Note: the PDK is modified. The flow below ran on ASAP7 with modified .lib files, in which the cells' delays, pin capacitances and power were randomly rescaled. The results are therefore not those of the original ASAP7. The other PDK files (.lef, .gds, wire RC) are unchanged.

==> src/rtl/pa_idu_pkg.sv <==
// pa_idu_pkg -- definitions shared by the IDU register scoreboard slice.
//   sb_state_e : occupancy state of the producer queue (IDLE / PARTIAL / FULL)
//   id_w()     : width of an ID/count field able to hold n distinct values
//                (never less than 1 bit)
package pa_idu_pkg;

  typedef enum logic [1:0] {
    SB_IDLE    = 2'b00,
    SB_PARTIAL = 2'b01,
    SB_FULL    = 2'b10
  } sb_state_e;

  function automatic int id_w(input int n);
    return (n <= 1) ? 1 : $clog2(n);
  endfunction

endpackage

==> src/rtl/pa_idu_reg_wsel.sv <==
// pa_idu_reg_wsel -- register write-select mux and data flop.
//   forever_cpuclk  in  clock
//   write_en        in  per-port data-write strobe (lowest index wins)
//   write_data      in  per-port data, port p at [p*DATA_W +: DATA_W]
//   warm_up         in  forces a port-0 write when no write_en is set
//   dout_fwd        out combinational bypass of the value being written
//   dout            out registered register value (no reset: pure data flop)
module pa_idu_reg_wsel
  import pa_idu_pkg::*;
#(
  parameter int DATA_W = 32,
  parameter int WPORTS = 3
) (
  input  logic                     forever_cpuclk,
  input  logic [WPORTS-1:0]        write_en,
  input  logic [WPORTS*DATA_W-1:0] write_data,
  input  logic                     warm_up,
  output logic [DATA_W-1:0]        dout_fwd,
  output logic [DATA_W-1:0]        dout
);

  logic [DATA_W-1:0] wsel_s;
  logic              wr_any_s;
  logic [DATA_W-1:0] dout_r;

  // Priority select: scan from the top so the lowest asserted port lands last.
  always_comb begin
    if (warm_up) begin
      wsel_s = write_data[DATA_W-1:0];
    end else begin
      wsel_s = dout_r;
    end
    for (int p = WPORTS - 1; p >= 0; p--) begin
      if (write_en[p]) begin
        wsel_s = write_data[p*DATA_W +: DATA_W];
      end else begin
        wsel_s = wsel_s;
      end
    end
  end

  assign wr_any_s = (|write_en) | warm_up;

  // Data flop: loads the selected value on any write, otherwise holds.
  always_ff @(posedge forever_cpuclk) begin
    if (wr_any_s) begin
      dout_r <= wsel_s;
    end else begin
      dout_r <= dout_r;
    end
  end

  assign dout_fwd = wsel_s;
  assign dout     = dout_r;

endmodule

==> src/rtl/pa_idu_reg_sb.sv <==
// pa_idu_reg_sb -- register value holder plus outstanding-producer scoreboard.
//   forever_cpuclk in  clock
//   cpurst         in  synchronous active-high reset
//   issue_vld      in  a producer targeting this register issues
//   issue_port     in  write port that producer will use
//   fwd_en         in  per-port producer-complete (retire) strobe
//   write_en       in  per-port data-write strobe
//   write_data     in  per-port write data
//   warm_up        in  forces a port-0 data write
//   flush          in  front-end flush, empties the producer queue
//   dout_fwd       out combinational bypass value
//   dout           out registered value
//   busy           out one or more producers outstanding
//   busy_port      out port of the oldest outstanding producer (0 when idle)
//   full           out DEPTH producers outstanding
//   cnt            out outstanding producer count
// Build option: PA_IDU_REG_SB_OOO_RETIRE_EN -- when defined, each asserted
// fwd_en[p] retires the oldest entry on port p (several per cycle); otherwise
// only the queue head may retire, one per cycle.
module pa_idu_reg_sb
  import pa_idu_pkg::*;
#(
  parameter  int DATA_W = 32,
  parameter  int WPORTS = 3,
  parameter  int DEPTH  = 2,
  localparam int PW     = id_w(WPORTS),
  localparam int CW     = id_w(DEPTH + 1)
) (
  input  logic                     forever_cpuclk,
  input  logic                     cpurst,
  input  logic                     issue_vld,
  input  logic [PW-1:0]            issue_port,
  input  logic [WPORTS-1:0]        fwd_en,
  input  logic [WPORTS-1:0]        write_en,
  input  logic [WPORTS*DATA_W-1:0] write_data,
  input  logic                     warm_up,
  input  logic                     flush,
  output logic [DATA_W-1:0]        dout_fwd,
  output logic [DATA_W-1:0]        dout,
  output logic                     busy,
  output logic [PW-1:0]            busy_port,
  output logic                     full,
  output logic [CW-1:0]            cnt
);

  // Data path lives in its own block; the queue below never touches dout.
  pa_idu_reg_wsel #(
    .DATA_W (DATA_W),
    .WPORTS (WPORTS)
  ) u_wsel (
    .forever_cpuclk (forever_cpuclk),
    .write_en       (write_en),
    .write_data     (write_data),
    .warm_up        (warm_up),
    .dout_fwd       (dout_fwd),
    .dout           (dout)
  );

  // Queue entries beyond cnt are always kept at zero.
  logic [PW-1:0] q_r       [DEPTH];
  logic [PW-1:0] q_ret_s   [DEPTH];
  logic [PW-1:0] q_nxt_s   [DEPTH];
  logic [CW-1:0] cnt_r;
  logic [CW-1:0] cnt_ret_s;
  logic [CW-1:0] cnt_nxt_s;
  sb_state_e     state_r;
  logic [PW-1:0] busy_port_r;

  function automatic logic port_hit(input logic [WPORTS-1:0] en,
                                    input logic [PW-1:0]     port);
    logic hit;
    hit = 1'b0;
    for (int p = 0; p < WPORTS; p++) begin
      if (en[p] && (port == PW'(p))) begin
        hit = 1'b1;
      end else begin
        hit = hit;
      end
    end
    return hit;
  endfunction

`ifdef PA_IDU_REG_SB_OOO_RETIRE_EN
  logic [WPORTS-1:0] taken_s;
  logic [DEPTH-1:0]  kill_s;
  int                wr_s;

  // Out-of-order retire: each strobed port kills its oldest entry, survivors
  // are packed toward entry 0 keeping their relative age.
  always_comb begin
    taken_s = {WPORTS{1'b0}};
    kill_s  = {DEPTH{1'b0}};
    wr_s    = 0;
    for (int i = 0; i < DEPTH; i++) begin
      q_ret_s[i] = {PW{1'b0}};
    end
    for (int i = 0; i < DEPTH; i++) begin
      for (int p = 0; p < WPORTS; p++) begin
        if ((CW'(i) < cnt_r) && fwd_en[p] && !taken_s[p] && !kill_s[i] &&
            (q_r[i] == PW'(p))) begin
          kill_s[i]  = 1'b1;
          taken_s[p] = 1'b1;
        end else begin
          kill_s[i]  = kill_s[i];
        end
      end
    end
    for (int i = 0; i < DEPTH; i++) begin
      if ((CW'(i) < cnt_r) && !kill_s[i]) begin
        for (int j = 0; j < DEPTH; j++) begin
          if (wr_s == j) begin
            q_ret_s[j] = q_r[i];
          end else begin
            q_ret_s[j] = q_ret_s[j];
          end
        end
        wr_s = wr_s + 1;
      end else begin
        wr_s = wr_s;
      end
    end
    cnt_ret_s = CW'(wr_s);
  end
`else
  logic retire_s;

  // In-order retire: only the head may leave, and only on its own port.
  always_comb begin
    retire_s  = (cnt_r != {CW{1'b0}}) && port_hit(fwd_en, q_r[0]);
    cnt_ret_s = cnt_r;
    for (int i = 0; i < DEPTH; i++) begin
      q_ret_s[i] = {PW{1'b0}};
    end
    if (retire_s) begin
      for (int i = 0; i < DEPTH - 1; i++) begin
        q_ret_s[i] = q_r[i+1];
      end
      cnt_ret_s = cnt_r - CW'(1'b1);
    end else begin
      for (int i = 0; i < DEPTH; i++) begin
        q_ret_s[i] = q_r[i];
      end
      cnt_ret_s = cnt_r;
    end
  end
`endif

  // Issue appends behind the survivors; a slot freed this cycle makes room
  // when full. Flush discards everything including same-cycle issue/retire.
  always_comb begin
    cnt_nxt_s = cnt_ret_s;
    for (int i = 0; i < DEPTH; i++) begin
      q_nxt_s[i] = q_ret_s[i];
    end
    if (flush) begin
      for (int i = 0; i < DEPTH; i++) begin
        q_nxt_s[i] = {PW{1'b0}};
      end
      cnt_nxt_s = {CW{1'b0}};
    end else if (issue_vld && (cnt_ret_s < CW'(DEPTH))) begin
      for (int j = 0; j < DEPTH; j++) begin
        if (CW'(j) == cnt_ret_s) begin
          q_nxt_s[j] = issue_port;
        end else begin
          q_nxt_s[j] = q_nxt_s[j];
        end
      end
      cnt_nxt_s = cnt_ret_s + CW'(1'b1);
    end else begin
      cnt_nxt_s = cnt_ret_s;
    end
  end

  // Queue state machine with registered status outputs.
  always_ff @(posedge forever_cpuclk) begin
    if (cpurst) begin
      state_r     <= SB_IDLE;
      cnt_r       <= {CW{1'b0}};
      busy_port_r <= {PW{1'b0}};
      for (int i = 0; i < DEPTH; i++) begin
        q_r[i] <= {PW{1'b0}};
      end
    end else begin
      cnt_r       <= cnt_nxt_s;
      busy_port_r <= q_nxt_s[0];
      for (int i = 0; i < DEPTH; i++) begin
        q_r[i] <= q_nxt_s[i];
      end
      if (cnt_nxt_s == {CW{1'b0}}) begin
        state_r <= SB_IDLE;
      end else if (cnt_nxt_s == CW'(DEPTH)) begin
        state_r <= SB_FULL;
      end else begin
        state_r <= SB_PARTIAL;
      end
    end
  end

  assign busy      = (state_r != SB_IDLE);
  assign full      = (state_r == SB_FULL);
  assign busy_port = busy_port_r;
  assign cnt       = cnt_r;

endmodule

==> config.mk <==
export PLATFORM = asap7
export DESIGN_NAME = pa_idu_reg_sb
export DESIGN_NICKNAME = d
export VERILOG_FILES = /design/src/rtl/pa_idu_pkg.sv /design/src/rtl/pa_idu_reg_wsel.sv /design/src/rtl/pa_idu_reg_sb.sv
export SDC_FILE = /design/constraint.sdc
export NUM_CORES = 1
export LEC_CHECK = 0
export BC_NLDM_LIB_FILES = /design/modified/asap7sc7p5t_AO_RVT_FF_nldm_211120.lib /design/modified/asap7sc7p5t_INVBUF_RVT_FF_nldm_220122.lib /design/modified/asap7sc7p5t_OA_RVT_FF_nldm_211120.lib /design/modified/asap7sc7p5t_SIMPLE_RVT_FF_nldm_211120.lib /design/modified/asap7sc7p5t_SEQ_RVT_FF_nldm_220123.lib
export BUFFER_PORTS_ARGS = -buffer_cell BUFx2_ASAP7_75t_R
export CORE_ASPECT_RATIO = 1.75
export CORE_MARGIN = 1.2
export CORE_UTILIZATION = 43
export CORNER = BC
export DETAILED_ROUTE_END_ITERATION = 10
export GPL_ROUTABILITY_DRIVEN = 0
export HOLD_SLACK_MARGIN = 15.0
export MAX_ROUTING_LAYER = M5
export PLACE_DENSITY = 0.9
export SKIP_LAST_GASP = 1
export SLEW_MARGIN = 20
export SYNTH_ARGS = -nofsm -noshare
export SYNTH_HDL_FRONTEND = slang
export SYNTH_SLANG_ARGS = --single-unit
==> constraint.sdc <==
# times in ps, capacitances in fF
create_clock -name forever_cpuclk -period 240 [get_ports forever_cpuclk]
set_input_delay 48 -clock forever_cpuclk [delete_from_list [all_inputs] [get_ports forever_cpuclk]]
set_output_delay 48 -clock forever_cpuclk [all_outputs]
set_load 0.5 [all_outputs]
==> asap7_excerpts/config.mk <==
# Excerpt of asap7/config.mk
# A value set with ?= is a default, which the design's own settings replace.
export DONT_USE_CELLS          = *x1p*_ASAP7* *xp*_ASAP7*
export DONT_USE_CELLS          += SDF* ICG*
export MIN_ROUTING_LAYER       ?= M2
export MIN_CLK_ROUTING_LAYER   ?= M4
export MAX_ROUTING_LAYER       ?= M7
==> asap7_excerpts/tech.lef <==
# Excerpt of asap7/lef/asap7_tech_1x_201209.lef
LAYER M1
  TYPE ROUTING ;
  DIRECTION VERTICAL ;
  PITCH 0.036 ;
  WIDTH 0.018 ;
END M1
LAYER M2
  TYPE ROUTING ;
  DIRECTION HORIZONTAL ;
  WIDTH 0.018 ;
  PITCH 0.045 0.036 ;
END M2
LAYER M3
  TYPE ROUTING ;
  DIRECTION VERTICAL ;
  PITCH 0.036 ;
  WIDTH 0.018 ;
END M3
LAYER M4
  TYPE ROUTING ;
  DIRECTION HORIZONTAL ;
  PITCH 0.048 ;
  WIDTH 0.024 ;
END M4
LAYER M5
  TYPE ROUTING ;
  DIRECTION VERTICAL ;
  PITCH 0.048 ;
  WIDTH 0.024 ;
END M5
LAYER M6
  TYPE ROUTING ;
  DIRECTION HORIZONTAL ;
  PITCH 0.064 ;
  WIDTH 0.032 ;
END M6
LAYER M7
  TYPE ROUTING ;
  DIRECTION VERTICAL ;
  PITCH 0.064 ;
  WIDTH 0.032 ;
  TYPE ROUTING ;
  DIRECTION VERTICAL ;
END M7
# Excerpt of asap7/lef/asap7sc7p5t_28_R_1x_220121a.lef
SITE asap7sc7p5t
  CLASS CORE ;
  SIZE 0.054 BY 0.270 ;
END asap7sc7p5t
==> asap7_excerpts/setRC.tcl <==
# Excerpt of asap7/setRC.tcl
# Resistance in kohm and capacitance in fF, per um of wire. Final timing uses extracted values instead.
set_layer_rc -layer M2 -resistance 4.62311E-02 -capacitance 1.84542E-01
set_layer_rc -layer M3 -resistance 3.63251E-02 -capacitance 1.53955E-01
set_layer_rc -layer M4 -resistance 2.03083E-02 -capacitance 1.89434E-01
set_layer_rc -layer M5 -resistance 1.93005E-02 -capacitance 1.71593E-01
set_layer_rc -layer M6 -resistance 1.18619E-02 -capacitance 1.76146E-01
set_layer_rc -layer M7 -resistance 1.25311E-02 -capacitance 1.47030E-01
set_wire_rc -signal -resistance 3.23151E-02 -capacitance 1.73323E-01
set_wire_rc -clock -resistance 5.13971E-02 -capacitance 1.44549E-01
==> asap7_excerpts/modified/cells.lib <==
/* modified .lib: these are not the original PDK's values */
/* An excerpt, not the whole library; the values are the modified ones that the flow read. It holds,
   for a selection of cell families, the type with the most instances after synthesis (run 1). Some
   cells of the worst setup path after layout (run 1) are included. Some of that path's arcs have
   their delay table, with only the index points near the path's slews and loads. Of an arc's
   conditions, only those that set its delay on the path are kept. The other tables are samples, cut
   to their first index points. Units and nominal conditions, the same in each file, are given once.
   Everything else is left out. */
/* /design/modified/asap7sc7p5t_AO_RVT_FF_nldm_211120.lib (modified) */
library (asap7sc7p5t_AO_RVT_FF_nldm_211120) {
  delay_model : table_lookup;
  capacitive_load_unit (1,ff);
  leakage_power_unit : "1pW";
  time_unit : "1ps";
  voltage_unit : "1V";
  nom_voltage : 0.77;
  lu_table_template (delay_template_7x7_x1) {
    variable_1 : input_net_transition;
    variable_2 : total_output_net_capacitance;
  }
  power_lut_template (power_template_7x7_x1) {
    variable_1 : input_transition_time;
    variable_2 : total_output_net_capacitance;
  }
  cell (AO32x1_ASAP7_75t_R) {
    area : 0.11664;
    leakage_power () {
      value : 51.0611;
    }
    pin (Y) {
      direction : output;
      function : "(A1 * A2 * A3) + (B1 * B2)";
      timing () {
        related_pin : "A2";
        timing_sense : positive_unate;
        timing_type : combinational;
        when : "(A1 * A3 * B1 * !B2)";
        cell_fall (delay_template_7x7_x1) {
          index_1 ("10, 20");
          index_2 ("0.72, 1.44");
          values ( \
            "33.5928, 37.4272", \
            "37.1986, 41.0219" \
          );
        }
      }
      internal_power () {
        related_pin : "B2";
        when : "(!A1 * !A2 * !A3 * B1)";
        rise_power (power_template_7x7_x1) {
          index_1 ("5, 10, 20");
          index_2 ("0.72, 1.44");
          values ( \
            "0.128826, 0.133512", \
            "0.12516, 0.129519", \
            "0.121574, 0.123163" \
          );
        }
      }
    }
    pin (A1) {
      direction : input;
      capacitance : 0.511458;
    }
    pin (A2) {
      direction : input;
      capacitance : 0.432158;
    }
    pin (A3) {
      direction : input;
      capacitance : 0.476052;
    }
    pin (B1) {
      direction : input;
      capacitance : 0.447036;
    }
    pin (B2) {
      direction : input;
      capacitance : 0.407642;
    }
  }
}
/* /design/modified/asap7sc7p5t_INVBUF_RVT_FF_nldm_220122.lib (modified) */
library (asap7sc7p5t_INVBUF_RVT_FF_nldm_211120) {
  lu_table_template (delay_template_7x7_x1) {
    variable_1 : input_net_transition;
    variable_2 : total_output_net_capacitance;
  }
  cell (BUFx2_ASAP7_75t_R) {
    area : 0.0729;
    leakage_power () {
      value : 55.6663;
    }
    pin (Y) {
      direction : output;
      function : "A";
      timing () {
        related_pin : "A";
        timing_sense : positive_unate;
        timing_type : combinational;
        cell_fall (delay_template_7x7_x1) {
          index_1 ("10, 20, 40");
          index_2 ("1.44, 2.88, 5.76");
          values ( \
            "16.837, 19.3145, 23.5551", \
            "20.3376, 22.8249, 27.0685", \
            "25.6627, 28.2949, 32.6832" \
          );
        }
      }
    }
    pin (A) {
      direction : input;
      capacitance : 0.432782;
    }
  }
  cell (INVx1_ASAP7_75t_R) {
    area : 0.04374;
    leakage_power () {
      value : 16.3081;
    }
    pin (Y) {
      direction : output;
      function : "!A";
      timing () {
        related_pin : "A";
        timing_sense : negative_unate;
        timing_type : combinational;
        cell_fall (delay_template_7x7_x1) {
          index_1 ("5, 10");
          index_2 ("0.72, 1.44, 2.88");
          values ( \
            "4.97517, 6.76152, 10.3131", \
            "6.26506, 8.41291, 12.0519" \
          );
        }
      }
    }
    pin (A) {
      direction : input;
      capacitance : 0.560647;
    }
  }
}
/* /design/modified/asap7sc7p5t_OA_RVT_FF_nldm_211120.lib (modified) */
library (asap7sc7p5t_OA_RVT_FF_nldm_211120) {
  lu_table_template (delay_template_7x7_x1) {
    variable_1 : input_net_transition;
    variable_2 : total_output_net_capacitance;
  }
  cell (OA21x2_ASAP7_75t_R) {
    area : 0.10206;
    leakage_power () {
      value : 54.4608;
    }
    pin (Y) {
      direction : output;
      function : "(A1 * B) + (A2 * B)";
      timing () {
        related_pin : "A1";
        timing_sense : positive_unate;
        timing_type : combinational;
        cell_rise (delay_template_7x7_x1) {
          index_1 ("5, 10");
          index_2 ("1.44, 2.88, 5.76");
          values ( \
            "28.562, 33.1833, 41.0991", \
            "31.2308, 35.8532, 43.7629" \
          );
        }
      }
    }
    pin (A1) {
      direction : input;
      capacitance : 0.507053;
    }
    pin (A2) {
      direction : input;
      capacitance : 0.531762;
    }
    pin (B) {
      direction : input;
      capacitance : 0.521783;
    }
  }
}
/* /design/modified/asap7sc7p5t_SIMPLE_RVT_FF_nldm_211120.lib (modified) */
library (asap7sc7p5t_SIMPLE_RVT_FF_nldm_250407) {
  lu_table_template (delay_template_7x7) {
    variable_1 : input_net_transition;
    variable_2 : total_output_net_capacitance;
  }
  power_lut_template (power_template_7x7) {
    variable_1 : input_transition_time;
    variable_2 : total_output_net_capacitance;
  }
  cell (AND2x2_ASAP7_75t_R) {
    area : 0.08748;
    cell_leakage_power : 59.4032;
    leakage_power () {
      value : 59.4032;
    }
    pin (Y) {
      direction : output;
      function : "(A * B)";
      timing () {
        related_pin : "A";
        timing_sense : positive_unate;
        timing_type : combinational;
        cell_rise (delay_template_7x7) {
          index_1 ("5, 10");
          index_2 ("1.44, 2.88, 5.76");
          values ( \
            "16.2724, 19.0587, 23.8651", \
            "17.3585, 20.1422, 24.9423" \
          );
        }
      }
    }
    pin (A) {
      direction : input;
      capacitance : 0.384558;
    }
    pin (B) {
      direction : input;
      capacitance : 0.392367;
    }
  }
  cell (NAND2x1_ASAP7_75t_R) {
    area : 0.08748;
    cell_leakage_power : 40.8928;
    leakage_power () {
      value : 40.8928;
    }
    pin (Y) {
      direction : output;
      function : "(!A) + (!B)";
      timing () {
        related_pin : "A";
        timing_sense : negative_unate;
        timing_type : combinational;
        cell_rise (delay_template_7x7) {
          index_1 ("5, 10, 20");
          index_2 ("0.72, 1.44, 2.88");
          values ( \
            "13.4936, 16.9775, 23.7498", \
            "16.3455, 19.8503, 26.6686", \
            "21.3921, 25.5622, 32.6494" \
          );
        }
      }
    }
    pin (A) {
      direction : input;
      capacitance : 0.927923;
    }
    pin (B) {
      direction : input;
      capacitance : 0.929273;
    }
  }
  cell (NOR2x1_ASAP7_75t_R) {
    area : 0.08748;
    cell_leakage_power : 39.4507;
    leakage_power () {
      value : 39.4507;
    }
    pin (Y) {
      direction : output;
      function : "(!A * !B)";
      timing () {
        related_pin : "A";
        timing_sense : negative_unate;
        timing_type : combinational;
        cell_rise (delay_template_7x7) {
          index_1 ("5, 10");
          index_2 ("0.72, 1.44");
          values ( \
            "7.41358, 9.47765", \
            "8.74522, 10.8752" \
          );
        }
      }
    }
    pin (A) {
      direction : input;
      capacitance : 1.08944;
    }
    pin (B) {
      direction : input;
      capacitance : 1.10419;
    }
  }
  cell (OR3x1_ASAP7_75t_R) {
    area : 0.08748;
    cell_leakage_power : 64.798;
    leakage_power () {
      value : 64.798;
    }
    pin (Y) {
      direction : output;
      function : "(A) + (B) + (C)";
      timing () {
        related_pin : "A";
        timing_sense : positive_unate;
        timing_type : combinational;
        cell_rise (delay_template_7x7) {
          index_1 ("20, 40");
          index_2 ("0.72, 1.44");
          values ( \
            "17.8402, 20.6719", \
            "21.0237, 23.8965" \
          );
        }
      }
      timing () {
        related_pin : "C";
        timing_sense : positive_unate;
        timing_type : combinational;
        cell_fall (delay_template_7x7) {
          index_1 ("5, 10, 20");
          index_2 ("0.72, 1.44");
          values ( \
            "26.4625, 29.9024", \
            "27.6476, 31.0861", \
            "29.9292, 33.3519" \
          );
        }
      }
      internal_power () {
        related_pin : "C";
        rise_power (power_template_7x7) {
          index_1 ("5, 10");
          index_2 ("0.72, 1.44, 2.88");
          values ( \
            "0.29133, 0.300864, 0.308688", \
            "0.284077, 0.291658, 0.300638" \
          );
        }
      }
    }
    pin (A) {
      direction : input;
      capacitance : 0.496808;
    }
    pin (B) {
      direction : input;
      capacitance : 0.466022;
    }
    pin (C) {
      direction : input;
      capacitance : 0.491164;
    }
  }
}
/* /design/modified/asap7sc7p5t_SEQ_RVT_FF_nldm_220123.lib (modified) */
library (asap7sc7p5t_SEQ_RVT_FF_nldm_220123) {
  lu_table_template (delay_template_7x7) {
    variable_1 : input_net_transition;
    variable_2 : total_output_net_capacitance;
  }
  power_lut_template (passive_power_template_7x1) {
    variable_1 : input_transition_time;
  }
  cell (DFFHQNx1_ASAP7_75t_R) {
    area : 0.2916;
    leakage_power () {
      value : 103.982;
    }
    pin (QN) {
      direction : output;
      function : "IQN";
      timing () {
        related_pin : "CLK";
        timing_sense : non_unate;
        timing_type : rising_edge;
        cell_rise (delay_template_7x7) {
          index_1 ("10, 20, 40, 80");
          index_2 ("0.72, 1.44, 2.88");
          values ( \
            "44.513, 48.6603, 55.531", \
            "47.7435, 51.9435, 58.8051", \
            "52.4128, 56.6205, 63.4797", \
            "58.491, 62.6984, 69.5589" \
          );
        }
      }
    }
    pin (CLK) {
      direction : input;
      capacitance : 0.50113;
      internal_power () {
        when : "(!D * !QN)";
        fall_power (passive_power_template_7x1) {
          index_1 ("5, 10, 20");
          values ( \
            "0.554753, 0.550275, 0.54629" \
          );
        }
      }
    }
    pin (D) {
      direction : input;
      capacitance : 0.596496;
    }
    ff (IQN,IQNN) {
      clocked_on : "CLK";
      next_state : "!D";
    }
  }
}
The following results are with the modified .lib, not the original.
# The excerpt's cells in the synthesized netlist (run 1)
# synth_cell_usage
lib_cell	count	area_um2
INVx1	63	2.756
OR3x1	49	4.287
AO32x1	47	5.482
DFFHQNx1	40	11.664
AND2x2	32	2.799
BUFx2	30	2.187
NOR2x1	11	0.962
OA21x2	10	1.021
NAND2x1	8	0.700
types not in the excerpt (26)	93	10.133
total	383	41.990

# Worst setup path after layout (run 1), arc by arc
# With extracted wires. A load is pins plus wire; the timer also models wire resistance, so a delay can differ from the table's value at that load.
# layout_path_start
kind	register to output
launch_clk_at_ps	46.9
# layout_path_arcs
lib_cell	arc	edge_in_out	wire_delay_in_ps	input_slew_ps	fanout	load_cap_fF	arc_delay_ps	t_out_ps
DFFHQNx1	CLK->QN	rise->rise	0.0	20.3	2	1.56	52.6	99.4
OR3x1	A->Y	rise->rise	0.1	22.7	1	0.69	18.1	117.7
INVx1	A->Y	rise->fall	0.0	9.2	1	0.57	5.6	123.3
OR3x1	C->Y	fall->fall	0.0	5.9	2	1.31	29.4	152.8
AO32x1	A2->Y	fall->fall	0.1	16.3	1	0.62	35.3	188.3
BUFx2	A->Y	fall->fall	0.1	12.7	1	0.76	16.6	204.9
# layout_capture
t_arrival_ps	205.0
required_time_ps	192.0
slack_ps	-13.0

The following results are with the modified .lib, not the original.
==> run metrics, run 1 <==
final cycle utilization of the critical path 105%; cell with the biggest individual delay on the critical path DFFHQNx1_ASAP7_75t_R; count of vias placed by the detailed router 4611; total count of max-transition violations in the final report 0; Yosys top cell area share approximately 28%; share of flip-flops with an asynchronous set or reset 0%; area leader, netlist DFFHQNx1_ASAP7_75t_R; Worst Slack Setup Final -13.0 ps; synthesized area per cell 0.110 um2; proportion of layout cells with a drive suffix above 1 56.5%; wire length of the first global-routing pass 2130 um; overall die area 153 um2; routed via count divided by cell count 6.53; Max Clk Rate 3950 MHz; static leakage 27.6 nW; Power Dens Cells 11700 nW/um2; number of antenna-violating nets in the routed design 0; final net count 720; core area 93.9 um2; # rows 47; Routed WL 1450 um; tightest slew margin relative to the limit 68.8%; insertion delay of the later-clocked pin in the worst-skew pair around 47 ps; most common cell type on the critical path OR3x1_ASAP7_75t_R; initial standard-cell utilization of the core 44.7%; CTS tree done; IR Drop Worst-Case VDD 3.94 mV; drt first-iter violations 142; worst setup skew after layout 2.50 ps; number of distinct library cell variants in the gate-level netlist after synthesis 35; Antenna diodes 0; CP Data Required Time 192 ps; result of the run complete, but fails checks; number of clock buffers inserted by TritonCTS 5; top cell family by delay on the critical path flip-flops; RSZ-0062 raised after global routing yes; Worst Tran Pin Value roughly 100 ps; mapped cell area 42.0 um2; via count of the first global-routing pass 4378; net count of the mapped netlist around 490; Critical Path, Cell by Cell OR3x1 > INVx1 > OR3x1 > AO32x1 > BUFx2; final setup violation count 31; floorplan die width approximately 10 um; part of the power in registers 29.1%; proportion of total power due to net switching between 20% and 30%; Synth area leaders DFFHQNx1_ASAP7_75t_R, AO32x1_ASAP7_75t_R, OR3x1_ASAP7_75t_R; Setup crit end kind output port; synthesized instance count 383; final hold violation count 0; Setup Crit Path Kind reg2out; number of buffer and inverter stages on the critical path 2; count of port buffers added during placement 178; ports placed on the boundary roughly 180; remaining routing DRC violations 0; highest fanout seen on the critical path 2; switching pwr a little over 0.2 mW; combinational group share of total power 38.8%; CP Launch Type register; total grt overflow 0; total of flip-flops plus latches after synthesis 40; path class of the lowest-slack min-delay path in2reg; Critical Path Max Stage Delay 53 ps; maximum capacitance violations 0; H-tree lvl count 2; post-detailed-route wirelength per cell 2.05 um; clock network fraction of design power 32.1%; HPWL after DPL 1110 um; Int Pwr approximately 0.55 mW; Most used DFF post-synth DFFHQNx1_ASAP7_75t_R; layout overhead on the synthesized area 53.5%; cell chosen for the clock root BUFx4_ASAP7_75t_R; first drt pass iteration count 4; Overall Global Routing Usage 14.0%; violations in the final reports negative setup slack; post-layout min period 253 ps; CTS clock-pin slew for the worst setup and hold paths a little over 20 ps; largest net degree at the start of global routing 53; Tot Pwr 0.755 mW; share of the yosys chip area belonging to registers 27.8%; worst slack, placed -15.7 ps; Chip Height ~15 um; number of clock sinks 40; worst endpoint data arrival time slightly above 200 ps; Longest Clk Path Bufs 2; yosys synthesis warning count 1
-- area by class of cell --
type                       count  area, um2
tap                           94       2.74
multi-input combinational    242       24.6
timing repair buffer         255       21.0
inverter                      67       3.02
clock buffer                   8       1.41
fill                         463       29.4
sequential                    40       11.7
-- cells by family after synthesis --
logic type / after synthesis / share of synthesized area [%]
flops: 40 / 27.8
simple gates: 136 / 29.1
compound gates: 106 / 29.5
buf+inv: 101 / 13.5
-- registers in the layout, indices dropped and copies added (netlist names) --
| name | count |
|---|---|
| cnt | 2 |
| q_r | 4 |
| state_r | 2 |
| u_wsel.dout | 32 |
-- metal layers --
layer | global-route usage, % | vias up | wire length, um
M7 | - | - | 0
M6 | - | 0 | 0
M5 | 5.32 | 0 | 109
M4 | 4.09 | 100 | 170
M3 | 22.6 | 408 | 719
M2 | 20.3 | 2300 | 448
M1 | - | 1803 | -
-- stage by stage --
step           area (um2)  hold WS, ps  TNS (ps)  util (%)  cells
6_report             64.4         17.2      -217      68.6    706
5_1_grt              64.4         16.0      -385      68.6    706
4_1_cts              62.9         16.1      -207      67.0    689
3_5_place_dp         58.6         63.1      -232      62.4    657
3_3_place_gp         58.6         63.2      -204      62.4    657
2_1_floorplan        42.1         43.5     -2.40         -    383
-- power by group through the flow --
stage | Clock [mW] | Sequential (mW) | Combinational [mW]
2_1_floorplan | 0 | 0.224 | 0.137
3_3_place_gp | 0 | 0.226 | 0.243
3_5_place_dp | 0 | 0.226 | 0.247
4_1_cts | 0.245 | 0.219 | 0.275
5_1_grt | 0.251 | 0.220 | 0.305
6_report | 0.243 | 0.220 | 0.292
-- synth_stat cells (all sizes together), types with 2 or more instances --
master / instances
INV: 67
OR3: 49
AO32: 47
DFFHQN: 40
BUF: 34
AND2: 33
OR2: 24
AO21: 21
NOR2: 11
OA21: 10
AO221: 9
NAND2: 8
OAI21: 5
AND4: 4
AND3: 3
AOI211: 3
OA211: 3
AO22: 2
OA31: 2
-- final timing paths --
path                         from               to  slack (ps)  depth (start not counted)
hold reg to reg         q_r[0][3]        q_r[0][1]          87                          3
setup reg to reg        q_r[0][1]        q_r[0][3]           3                          5
hold / removal     write_data[10]  u_wsel.dout[10]          17                          2
setup / recovery  u_wsel.dout[20]     dout_fwd[20]         -13                          5
-- cells in the final DEF, fill, tap and decap left out, types with 10 or more instances in the layout --
cell                  netlist  routed
BUFx3_ASAP7_75t_R           1      96
DFFHQNx1_ASAP7_75t_R       40      39
INVx1_ASAP7_75t_R          63      62
AND2x2_ASAP7_75t_R         32      32
NOR2x1_ASAP7_75t_R         11      11
AO32x1_ASAP7_75t_R         47      47
BUFx2_ASAP7_75t_R          30     149
AO21x1_ASAP7_75t_R         21      21
OA21x2_ASAP7_75t_R         10      10
OR2x2_ASAP7_75t_R          24      24
OR3x1_ASAP7_75t_R          49      49
-- repair_timing --
action / 4_1_cts / 5_1_grt
hold endpoints to repair: 2 / 0
hold buffers: 2 / 0
pin swaps: 72 / 25
endpoints found under the setup margin: 31 / 36
gates resized for setup: 35 / 5
setup buffers: 22 / 17
No activity file was read; power rests on OpenSTA's default activity.
==> inputs of run 2 (changes only) <==
CORE_UTILIZATION = 45   (was 43)
PLACE_DENSITY = 0.89   (was 0.9)
SETUP_SLACK_MARGIN = 20.0   (was unset)
SYNTH_HIERARCHICAL = 1   (was unset)
SYNTH_MINIMUM_KEEP_SIZE = 0   (was unset)
The following results are with the modified .lib, not the original.
==> run metrics, run 2 <==
result of the run complete, but fails checks; violations in the final reports negative setup slack; area leader, netlist DFFHQNx1_ASAP7_75t_R; via count of the first global-routing pass 4922; routed via count divided by cell count approximately 6.4; adder and majority gate portion of the synthesized area 0%; total grt overflow 0; Most used DFF post-synth DFFHQNx1_ASAP7_75t_R; Routed WL 1510 um; worst slack, placed -27.0 ps; ports placed on the boundary 179; Synth area leaders DFFHQNx1_ASAP7_75t_R, OR3x1_ASAP7_75t_R, AND4x1_ASAP7_75t_R; Int Pwr 0.428 mW; number of antenna-violating nets in the routed design 0; switching pwr 0.203 mW; Chip Height 16.7 um; final setup violation count 7; overall die area roughly 180 um2; worst endpoint data arrival time 300 ps; proportion of layout cells with a drive suffix above 1 43.9%; RSZ-0062 raised after global routing yes; # rows 52; number of clock sinks 40; final net count roughly 760; CTS clock-pin slew for the worst setup and hold paths roughly 21 ps; synthesized instance count 529; highest fanout seen on the critical path 4; simple logic cell fraction of the synthesized area 50.0%; most common cell type on the critical path OA211x2_ASAP7_75t_R; initial standard-cell utilization of the core 46.4%; number of distinct library cell variants in the gate-level netlist after synthesis 25; count of vias placed by the detailed router just under 5000; clock network fraction of design power ~22%; Critical Path, Cell by Cell NAND2x2 > OA211x2 > OA211x2 > OA211x2 > AO21x2; commonest non-fill, non-tap cell in the layout BUFx2_ASAP7_75t_R; drt first-iter violations 106; path class of the lowest-slack min-delay path in2reg; maximum capacitance violations 0; number of clock buffers inserted by TritonCTS 5; commonest cells after routing, fill and taps aside BUFx2_ASAP7_75t_R, OR3x1_ASAP7_75t_R, INVx1_ASAP7_75t_R, AND4x1_ASAP7_75t_R, AND2x2_ASAP7_75t_R; yosys synthesis warning count 33; number of buffers inserted by hold repair at cts 0; worst setup skew after layout 0.478 ps; static leakage between 30 and 40 nW; Worst Slack Setup Final -12.6 ps; total count of max-transition violations in the final report 0; Largest register FFs 32; fraction of synthesized cell area in xor and xnor cells 0%; Critical Path Max Stage Delay 61 ps; area fraction in compound gates after synthesis 5.93%; utilization of the core after routing 58.0%; first drt pass iteration count 3; combinational group share of total power between 40% and 50%; CTS tree done; final total negative setup slack -37.0 ps; Yosys top cell area share 22.1%; mapped cell area 52.8 um2; Max Clk Rate 3960 MHz; wire length of the first global-routing pass ~2300 um; Antenna diodes 0; post-layout min period 253 ps; Power Dens Cells roughly 9600 nW/um2; floorplan die width 10.6 um; cell chosen for the clock root BUFx4_ASAP7_75t_R; Worst Tran Pin Value 90.1 ps; CP Launch Type register; synthesized area per cell roughly 0.10 um2; share of the yosys chip area belonging to registers 22.1%; proportion of total power due to net switching between 30% and 40%; main combinational cell family by area after synthesis simple AND/OR/NAND/NOR gates; HPWL after DPL 1180 um; layout overhead on the synthesized area 24.9%; insertion delay of the later-clocked pin in the worst-skew pair around 46 ps; Overall Global Routing Usage 13.1%; part of the power in registers 35.5%; Setup Crit Path Kind reg2reg; largest net degree at the start of global routing 55; net count of the mapped netlist 638; most used standard cell by instance count after synthesis OR3x1_ASAP7_75t_R; final cycle utilization of the critical path 105%; post-detailed-route wirelength per cell 2.00 um; share of flip-flops with an asynchronous set or reset 0%; total of flip-flops plus latches after synthesis 40; final hold violation count 0; core area between 100 and 150 um2; Longest Clk Path Bufs 2; CP Data Required Time 287 ps; Setup crit end kind register; IR Drop Worst-Case VDD 3.69 mV; cell with the biggest individual delay on the critical path DFFHQNx1_ASAP7_75t_R; remaining routing DRC violations 0; commonest cells in the netlist OR3x1_ASAP7_75t_R, INVx1_ASAP7_75t_R, BUFx3_ASAP7_75t_R, AND4x1_ASAP7_75t_R, AND2x2_ASAP7_75t_R; H-tree lvl count 2; count of port buffers added during placement around 180; tightest slew margin relative to the limit 71.8%
-- run 2: worst paths after layout --
path | start | endpoint | slack (ps) | cells after the start
worst max-delay path | q_r[0][1] | q_r[0][2] | -13 | 5
worst min-delay path | write_data[13] | u_wsel/dout[13] | 28 | 4
worst max register to register | q_r[0][1] | q_r[0][2] | -13 | 5
worst min register to register | cnt[0] | cnt[1] | 80 | 4
-- run 2: power groups by stage --
stage | combinational [mW] | clock, mW | sequential (mW)
floorplan | 0.201 | 0 | 0.228
global placement | 0.246 | 0 | 0.230
detailed placement | 0.251 | 0 | 0.231
CTS | 0.263 | 0.144 | 0.224
global route | 0.278 | 0.151 | 0.225
finish | 0.266 | 0.142 | 0.224
-- run 2: worst max-delay path, delay by kind of cell (launching register included) --
kind            cells  cell delay (ps)
flops               1               61
simple gates        1               15
compound gates      4              178
-- run 2: layer usage --
| metal | vias to the layer above | share of wire [%] | global-route usage (%) | wire [um] |
|---|---|---|---|---|
| M7 | - | 0 | - | 0 |
| M6 | 0 | 0 | - | 0 |
| M5 | 0 | 9.3 | 5.96 | 141 |
| M4 | 110 | 9.1 | 2.35 | 137 |
| M3 | 345 | 50 | 22.3 | 760 |
| M2 | 2477 | 31 | 18.0 | 472 |
| M1 | 1934 | - | - | - |
-- run 2: through the flow --
step / hold WS (ps) / cell area, um2 / cells / power, mW
final: 27.5 / 66.0 / 756 / 0.631
after global routing: 27.0 / 66.0 / 756 / 0.655
after CTS: 26.4 / 65.6 / 754 / 0.632
after detailed placement: 79.3 / 62.9 / 736 / 0.482
after global placement: 77.9 / 62.9 / 736 / 0.476
after floorplan: 64.7 / 52.8 / 529 / 0.430
-- run 2: area by class of cell --
cell class	instances	area, um2
clock buffer	6	0.598
clock inverter	1	0.0729
fill	648	47.7
inverter	76	3.34
multi-input combinational	315	29.7
sequential	40	11.7
tap	104	3.03
timing repair buffer	214	17.6
-- run 2: cell families (layout without fill, tap and decap cells) --
kind of cell | Yosys count | count (layout)
AOI/OAI and AO/OA | 25 | 25
and+or+nand+nor | 290 | 290
DFF | 40 | 40
buffers and inverters | 174 | 297
-- run 2: repair_timing --
item	4_1_cts	5_1_grt
pin swaps	12	6
endpoints found under the setup margin	39	41
gates cloned	3	1
resized for setup	25	5
setup buffers	8	1
